File: src/rtl/led_entry_pkg.sv
// Shared types, constants and nibble helpers for the LED nibble entry block.
// Latency: n/a (package only).
// Backpressure: n/a (package only).
package led_entry_pkg;

    typedef enum logic {
        IDLE = 1'b0,
        EDIT = 1'b1
    } entry_state_t;

    localparam int NIBBLES        = 8;
    localparam int DEBOUNCE_12MHZ = 120_000;      // 10 ms at 12 MHz
    localparam int TIMEOUT_12MHZ  = 120_000_000;  // 10 s at 12 MHz

    // Bit offset of a nibble; position 0 is the most significant nibble.
    function automatic logic [4:0] nibble_lsb(input logic [2:0] sel);
        return {3'(NIBBLES - 1) - sel, 2'b00};
    endfunction

    function automatic logic [3:0] nibble_of(input logic [31:0] w, input logic [2:0] sel);
        return w[nibble_lsb(sel) +: 4];
    endfunction

    // Increment one nibble modulo 16, leaving the rest of the word alone.
    function automatic logic [31:0] inc_nibble(input logic [31:0] w, input logic [2:0] sel);
        logic [31:0] r;
        r = w;
        r[nibble_lsb(sel) +: 4] = nibble_of(w, sel) + 4'd1;
        return r;
    endfunction

endpackage

File: src/rtl/button_debounce.sv
// Synchronise, debounce and edge-detect one raw push-button.
// Latency: raw rising edge to press pulse is 2 + DEBOUNCE_CYCLES cycles.
// Backpressure: none; press is a one-cycle pulse that is never repeated while held.
// Ports: clk, rst_n (async active-low), btn_raw (async input),
//        level (debounced level), press (one-cycle pulse on debounced rise).
module button_debounce
    import led_entry_pkg::*;
#(
    parameter int DEBOUNCE_CYCLES = DEBOUNCE_12MHZ
) (
    input  logic clk,
    input  logic rst_n,
    input  logic btn_raw,
    output logic level,
    output logic press
);

    localparam int CW = $clog2(DEBOUNCE_CYCLES + 1);

    logic          sync1_q, sync1_d;
    logic          sync2_q, sync2_d;
    logic          level_q, level_d;
    logic          press_q, press_d;
    logic [CW-1:0] cnt_q,   cnt_d;

    always_comb begin
        sync1_d = btn_raw;
        sync2_d = sync1_q;
        level_d = level_q;
        cnt_d   = '0;
        // Count consecutive disagreeing cycles; the last one flips the level.
        if (sync2_q != level_q) begin
            if (cnt_q == CW'(DEBOUNCE_CYCLES - 1)) begin
                level_d = sync2_q;
            end else begin
                cnt_d = cnt_q + CW'(1);
            end
        end
        press_d = level_d & ~level_q;
    end

    always_ff @(posedge clk or negedge rst_n) begin
        if (!rst_n) begin
            sync1_q <= 1'b0;
            sync2_q <= 1'b0;
            level_q <= 1'b0;
            press_q <= 1'b0;
            cnt_q   <= '0;
        end else begin
            sync1_q <= sync1_d;
            sync2_q <= sync2_d;
            level_q <= level_d;
            press_q <= press_d;
            cnt_q   <= cnt_d;
        end
    end

    assign level = level_q;
    assign press = press_q;

endmodule

File: src/rtl/led_nibble_entry.sv
// Two-button entry of a 32-bit value, one nibble at a time, MSB nibble first.
// Latency: button press to state/leds update 1 cycle; commit strobes value_valid as edit_active falls.
// Backpressure: none; presses are acted on immediately, an idle edit aborts after TIMEOUT_CYCLES.
// Ports: clk, rst_n, btn_inc/btn_next (raw buttons), leds (edited nibble),
//        nibble_sel (edit position), edit_active, value (committed), value_valid (strobe).
module led_nibble_entry
    import led_entry_pkg::*;
#(
    parameter int DEBOUNCE_CYCLES = DEBOUNCE_12MHZ,
    parameter int TIMEOUT_CYCLES  = TIMEOUT_12MHZ
) (
    input  logic        clk,
    input  logic        rst_n,
    input  logic        btn_inc,
    input  logic        btn_next,
    output logic [3:0]  leds,
    output logic [2:0]  nibble_sel,
    output logic        edit_active,
    output logic [31:0] value,
    output logic        value_valid
);

    localparam int TW = $clog2(TIMEOUT_CYCLES + 1);

    logic inc_press, next_press;

    button_debounce #(.DEBOUNCE_CYCLES(DEBOUNCE_CYCLES)) u_inc (
        .clk     (clk),
        .rst_n   (rst_n),
        .btn_raw (btn_inc),
        .level   (),
        .press   (inc_press)
    );

    button_debounce #(.DEBOUNCE_CYCLES(DEBOUNCE_CYCLES)) u_next (
        .clk     (clk),
        .rst_n   (rst_n),
        .btn_raw (btn_next),
        .level   (),
        .press   (next_press)
    );

    entry_state_t  state_q, state_d;
    logic [31:0]   work_q,  work_d;
    logic [31:0]   value_q, value_d;
    logic [2:0]    sel_q,   sel_d;
    logic [3:0]    leds_q,  leds_d;
    logic          edit_q,  edit_d;
    logic          vv_q,    vv_d;
    logic [TW-1:0] tmo_q,   tmo_d;

    always_comb begin
        state_d = state_q;
        work_d  = work_q;
        value_d = value_q;
        sel_d   = sel_q;
        vv_d    = 1'b0;
        // Saturating idle counter; only meaningful while editing.
        tmo_d   = (tmo_q == TW'(TIMEOUT_CYCLES)) ? tmo_q : tmo_q + TW'(1);

        case (state_q)
            IDLE: begin
                tmo_d = '0;
                if (next_press) begin
                    work_d  = value_q;
                    sel_d   = 3'd0;
                    state_d = EDIT;
                end
            end
            EDIT: begin
                if (tmo_q == TW'(TIMEOUT_CYCLES)) begin
                    // Abandon the edit: no commit, work thrown away.
                    state_d = IDLE;
                    sel_d   = 3'd0;
                    work_d  = '0;
                    tmo_d   = '0;
                end else if (next_press) begin
                    // next wins over a coincident inc
                    tmo_d = '0;
                    if (sel_q == 3'(NIBBLES - 1)) begin
                        value_d = work_q;
                        vv_d    = 1'b1;
                        sel_d   = 3'd0;
                        state_d = IDLE;
                    end else begin
                        sel_d = sel_q + 3'd1;
                    end
                end else if (inc_press) begin
                    tmo_d  = '0;
                    work_d = inc_nibble(work_q, sel_q);
                end
            end
            default: state_d = IDLE;
        endcase

        edit_d = (state_d == EDIT);
        leds_d = edit_d ? nibble_of(work_d, sel_d) : 4'h0;
    end

    always_ff @(posedge clk or negedge rst_n) begin
        if (!rst_n) begin
            state_q <= IDLE;
            work_q  <= '0;
            value_q <= '0;
            sel_q   <= '0;
            leds_q  <= '0;
            edit_q  <= 1'b0;
            vv_q    <= 1'b0;
            tmo_q   <= '0;
        end else begin
            state_q <= state_d;
            work_q  <= work_d;
            value_q <= value_d;
            sel_q   <= sel_d;
            leds_q  <= leds_d;
            edit_q  <= edit_d;
            vv_q    <= vv_d;
            tmo_q   <= tmo_d;
        end
    end

    assign leds        = leds_q;
    assign nibble_sel  = sel_q;
    assign edit_active = edit_q;
    assign value       = value_q;
    assign value_valid = vv_q;

endmodule

File: config.mk
export PLATFORM = asap7
export DESIGN_NAME = led_nibble_entry
export DESIGN_NICKNAME = d
export VERILOG_FILES = /design/src/rtl/led_entry_pkg.sv /design/src/rtl/button_debounce.sv /design/src/rtl/led_nibble_entry.sv
export SDC_FILE = /design/constraint.sdc
export NUM_CORES = 1
export LEC_CHECK = 0
export BUFFER_PORTS_ARGS = -buffer_cell BUFx2_ASAP7_75t_R
export CORE_ASPECT_RATIO = 1.2
export CORE_MARGIN = 1
export CORE_UTILIZATION = 28
export CORNER = TC
export DETAILED_ROUTE_END_ITERATION = 8
export GPL_TIMING_DRIVEN = 0
export PLACE_DENSITY = 0.55
export REMOVE_ABC_BUFFERS = 1
export SYNTH_ARGS = -nofsm -noshare
export SYNTH_HDL_FRONTEND = slang
export SYNTH_SLANG_ARGS = --single-unit
File: constraint.sdc
# times in ps, capacitances in fF
create_clock -name clk -period 550 [get_ports clk]
set_clock_uncertainty 10 [all_clocks]
set_input_delay 55 -clock clk [delete_from_list [all_inputs] [get_ports clk]]
set_output_delay 55 -clock clk [all_outputs]
set_load 0.5 [all_outputs]
* After elaboration in Yosys (flattened, before gate mapping)
Index checks and enable logic that the tools add are counted.
** Word-level totals
- Bits of input ports :: 4
- Register bits :: 142
- Output and inout port bits :: 41
- Logic and storage cells :: 75
** Operators by class
- Mux-type cells :: 33
- Equal/unequal tests :: 6
- Bitwise gates (word level) :: 6
- Add/subtract/negate cells :: 8
- Reductions and logical operators :: 1
- Shift operators :: 4
** Operators by type and width (number)
- 2-to-1 mux 32 bit :: 4
- 2-to-1 mux 27 bit :: 3
- 2-to-1 mux 17 bit :: 4
- case mux 32 bit (2 select lines) :: 1
- variable part select 32 x 6 -> 4 bit :: 2
- case mux 27 bit (2 select lines) :: 1
- adder 17 x 1 -> 17 bit (second input constant) :: 2
- equality test 17 bit (second input constant) :: 2
- bitwise mux 32 bit :: 1
- variable shift 4 x 7 -> 32 bit (first input constant) :: 1
- variable part select 4 x 7 -> 32 bit :: 1
- adder 27 x 1 -> 27 bit (second input constant) :: 1
- equality test 27 bit (second input constant) :: 1
- 2-to-1 mux 1 bit :: 12
- 2-to-1 mux 3 bit :: 4
- negation 5 -> 7 bit :: 1
- case mux 3 bit (2 select lines) :: 1
- subtractor 3 bit (first input constant) :: 2
- adder 4 x 1 -> 4 bit (second input constant) :: 1
- 2-to-1 mux 4 bit :: 1
- NOT 1 bit :: 4
- AND reduction 4 bit :: 1
- adder 3 x 1 -> 3 bit (second input constant) :: 1
- equality test 3 bit (second input constant) :: 1
- 3 further kinds :: 5

* Logic depth before layout (Yosys ltp)
- Depth in word-level cells :: 11
- Gate-level depth with buffers :: 13
- Depth with buffers taken out :: 10

* Hierarchy
From an unflattened synthesis, not the netlist that was laid out.
** Unflattened totals
- Cells, all modules :: 890
- Area total of the unflattened synthesis :: 122.866 µm²
** By module, submodules not included
- led_nibble_entry :: cells each 704, sequential area each 37.908 µm², area an instance 93.472 µm², times used 1
- button_debounce :: cells each 93, sequential area each 7.961 µm², area an instance 14.697 µm², times used 2

* Least setup slack after synthesis
OpenSTA, ideal clock, no wires.
- Path kind :: reg2reg
- Start point :: register tmo_q[0]
- End point :: register tmo_q[26]
- Path buffers :: 0
- Period minus slack after synthesis :: 520.6 ps
- Data arrival time :: 491.9 ps
- Stages on the path, launching flop included :: 10
- Data required time :: 521.2 ps
- Setup time :: 18.8 ps
- Slack :: 29.4 ps
- Path through :: DFFASRHQNx1 OR5x1 OR4x1 OR5x1 OR3x1 OR4x1 OR4x1 OR3x1 XOR2x2 AND2x2
** Between the ends
- Cells in the longest elaborated chain, start to end :: 5
- Elaborated cells on any way between the ends :: 6
- Classes of those cells :: add/sub: 1; eq/ne: 1; mux: 4
** RTL lines
- start: declaration :: line led_nibble_entry.sv:50 : logic [TW-1:0] tmo_q, tmo_d;
- start signal: assignment :: line led_nibble_entry.sv:118 : tmo_q <= tmo_d;
- adder 27 x 1 -> 27 bit :: line led_nibble_entry.sv:59 : tmo_d = (tmo_q == TW'(TIMEOUT_CYCLES)) ? tmo_q : tmo_q + TW'(1);
- 2-to-1 mux 27 bit :: line led_nibble_entry.sv:88 : end else if (inc_press) begin
- 2-to-1 mux 27 bit :: line led_nibble_entry.sv:77 : end else if (next_press) begin
- 2-to-1 mux 27 bit * :: line led_nibble_entry.sv:71 : if (tmo_q == TW'(TIMEOUT_CYCLES)) begin
- case mux 27 bit (2 select lines) * :: line led_nibble_entry.sv:61 : case (state_q)
- named net tmo_d[26] :: line led_nibble_entry.sv:50
Mark *: on every way through the listed nets, which the timed path passes. The rest lies on a longest branch.
A chain may end at the register's enable or synchronous reset.

* Worst setup path after layout
- Start point :: register tmo_q[5]
- End point :: register leds_q[3], in the netlist leds[3]
** Between the ends
- Cells in the longest elaborated chain, start to end :: 6
- Elaborated cells on any way between the ends :: 10
- Classes of those cells :: add/sub: 1; eq/ne: 1; shift: 1; mux: 7
** RTL lines
- equality test 27 bit * :: line led_nibble_entry.sv:71
- 2-to-1 mux 3 bit :: line led_nibble_entry.sv:71
- case mux 3 bit (2 select lines) :: line led_nibble_entry.sv:61
- subtractor 3 bit :: line led_entry_pkg.sv:17 : return {3'(NIBBLES - 1) - sel, 2'b00};
- variable part select 32 x 6 -> 4 bit :: line led_entry_pkg.sv:21 : return w[nibble_lsb(sel) +: 4];
- 2-to-1 mux 4 bit * :: line led_nibble_entry.sv:97 : leds_d = edit_d ? nibble_of(work_d, sel_d) : 4'h0;
- named net leds_d[3] :: line led_nibble_entry.sv:47 : logic [3:0] leds_q, leds_d;
- end signal: assignment :: line led_nibble_entry.sv:115 : leds_q <= leds_d;
- end: declaration :: line led_nibble_entry.sv:47
Marked as above.

==> run_results.csv <==
group,metric,value,unit
outcome,outcome,"finished with violations",
outcome,violations,"hold timing",
job,cap_viol_max_count,0,
placement,place_congestion,0.572,
clock_network,cts_sinks,142,
setup_path,endpoint_kind,"register",
setup_path,path_cells,"AND4x1 > AND5x1 > AO31x2 > NOR2x1 > AOI22x1 > INVx3 > NAND2x1 > OA33x2 > AND4x1 > OA31x2",
clock_network,cts_tree,"done",
synthesis,syn_area,118,um^2
die,fp.dieH,24.5,um
finish,final_cells,1210,
setup_path,critical_path_arrival,582,ps
route,drtIter0Drc,196,
setup_path,cp_slowest_cell,"DFFASRHQNx1",
finish,multi_input_area,56.6,um^2
clock_network,clkTransAtPathRegs,13,ps
global_route,grt_max_degree,55,
die,dieWidth,20.7,um
clock_network,cts-buffers-inserted,17,
synthesis,synthCells,848,
route,vias_per_cell,7.00,
setup_path,ff2ff_path_depth,10,
power,cellPowerDensity,4140,nW/um^2
route,drt-total-wl,2680,um
setup_path,critical_path.max_stage_delay,77,ps
die,start_util,0.285,
die,coreArea,414,um^2
synthesis,synthSimpleGateAreaFrac,0.276,
synthesis,synth-compound-area-share,0.181,
setup_path,regToRegSetupSlack,15,ps
die,die-area,507,um^2
timing,fin_crit_sh,0.973,
setup_path,worstPathMaxFanout,19,
clock_network,clk_latency,80,ps
synthesis,synth.distinct_cells,34,
setup_path,cp-start-kind,"register",
placement,dp_hpwl,1790,um
setup_path,r2r_start,"tmo_q[5]",
timing,worst_slew_pin_slew,190,ps
route,remaining_drc_errors,0,
finish,regArea,53.8,um^2
route,post_drt_wl_per_cell,2.21,um
synthesis,synth_area_leader_cell,"DFFASRHQNx1",
power,peakVddDrop,2720,uV
synthesis,async_flop_share,1.00,
finish,drive_gt1_frac,0.272,
synthesis,synth_warnings,1,
setup_path,critical_path_cell_count,10,
global_route,gr-usage-all-layers,0.0644,
synthesis,synth_top_area_frac,0.457,
power,p_leak,119,nW
clock_network,htree_levels,4,
finish,area_delta_synth_final,18.6,%
timing,tns,0,ps
clock_network,cts_root_buf,"BUFx8",
timing,setup_viol,0,
timing,max_freq,1.87,GHz
setup_path,cpMostUsedCell,"AND4x1",
synthesis,synthAdderAreaFrac,0,
timing,slew_violations,0,
synthesis,synth_comb_area_leader,"simple AND/OR/NAND/NOR gates",
die,row_count,82,
synthesis,synthFlopType,"DFFASRHQNx1",
synthesis,synth.avg_cell_area,0.139,um^2
synthesis,yosysSeqAreaShare,0.457,
timing,period_minus_slack,535,ps
timing,hold_violations,1,
placement,dp.cells,1152,
setup_path,critPathTopFamily,"compound AO/OA/AOI/OAI gates",
placement,io_buffers,44,
route,drtPass1Iterations,3,
timing,slew_headroom,0.405,
timing,rsz0062_at_grt,"false",
global_route,grt_pass1_wl,4100,um
min_path,hold_path_class,"in2async",
setup_path,critPathBufInv,1,
finish,antenna_cells,0,
setup_path,cp_data_required_time,597,ps
timing,whs,-2.80,ps
setup_path,crit_path_start,"tmo_q[5]",
global_route,grt_pass1_vias,7517,
synthesis,synth.ff_latch_count,142,
route,detail-route-antenna-nets,0,
setup_path,crit_type,"reg2reg",
die,ioPinCount,45,
synthesis,yosys-top-cells-area,"DFFASRHQNx1, NAND2x1, AND3x1, OR3x1, OA211x2",
setup_path,regToRegEndpoint,"leds[3]",
clock_network,clock_path_buffers,2,
synthesis,synthXorXnorAreaFrac,0.0218,
finish,fill_cells,1986,
route,vias,8470,
finish,fin_nets,1037,
global_route,grt_overflow,0,
[metrics by stage]
step / area (um^2) / utilization / power [W] / hold WS, ps / setup slack, ps
6_report: 140 / 0.338 / 0.000578 / -2.80 / 14.7
4_1_cts: 138 / 0.335 / 0.000584 / 4.15 / 1.42
2_1_floorplan: 120 / - / 0.000186 / 23.8 / -120
3_5_place_dp: 130 / 0.315 / 0.000195 / 37.0 / -106
3_3_place_gp: 128 / 0.310 / 0.000193 / 37.5 / -244
5_1_grt: 140 / 0.338 / 0.000596 / -1.94 / 0.0128
[cell usage in the layout, fill, tap and decap left out, drive strengths merged, types with 3 or more instances in the layout]
master       n
AND2        30
AND3        62
AND4         6
AND5         3
AO21        46
AO22         3
AO32        14
AOI21       12
BUF         98
DFFASRHQN  142
INV         98
NAND2      112
NOR2        22
NOR3         5
OA21        40
OA211       36
OA31         5
OAI21       19
OAI22        3
OR2         39
OR3         61
OR4         15
OR5          6
TIEHI      142
XNOR2        4
XOR2        12
[final cells by class]
cell class,instances,area share
Clock buffer,21,0.0426
Clock inverter,11,0.00709
Inverter,87,0.0275
Multi-Input combinational cell,566,0.405
Sequential cell,142,0.385
Tap cell,164,0.0342
Tie cell,142,0.0444
Timing Repair Buffer,77,0.0543
[cells by family (layout without fill, tap and decap cells)]
logic type,after synthesis,in the layout
compound gates,188,189
xor+xnor,16,16
buf+inv,140,196
flops,142,142
other cells,1,142
simple gates,361,361
[metal layers]
metal  part of all wire  wire (um)  GRT usage  vias up
M5                0.016         44     0.0142        2
M4                0.067        179     0.0161       43
M3                 0.51       1370      0.136      391
M1                    -          -          -     3127
M6              0.00037          1          0        0
M7                    0          0          0        -
M2                 0.40       1080      0.146     4907
[state kept, by name, indices dropped and copies added, names as in the netlist, 3 cells and up]
name	cells
work_q	32
tmo_q	27
u_inc.cnt_q	17
value	32
nibble_sel	3
u_next.cnt_q	17
leds	4
[cell usage after synthesis (all sizes together) (22+ instances only)]
library cell and n:
DFFASRHQN 142, NAND2 112, INV 87, AND3 62
OR3 61, BUF 53, AO21 46, OA21 40
OR2 39, OA211 36, AND2 30, NOR2 22
[worst max-delay path by stage]
stage	endpoint	slack [ps]
floorplan	leds[0]	-120
global placement	leds[0]	-244
detailed placement	leds[0]	-106
CTS	tmo_q[26]	1
global route	leds[3]	0.01
finish	leds[3]	15
[power breakdown]
part	switching [W]	internal (W)	total [W]
sequential	0.00000165	0.000170	0.000172
combinational	0.0000155	0.00000527	0.0000209
clock	0.000148	0.000238	0.000386
total	0.000165	0.000413	0.000578
[repair_timing]
| item | in CTS | in global routing |
|---|---|---|
| hold buffers | 7 | 0 |
| setup buffers | 4 | 14 |
| pin swaps | 1 | 3 |
| hold endpoints to repair | 48 | 0 |
| gates resized for setup | 2 | 1 |
| endpoints found under the setup margin | 16 | 5 |
| gates cloned | 1 | 0 |
No activity file was read; power rests on OpenSTA's default activity.
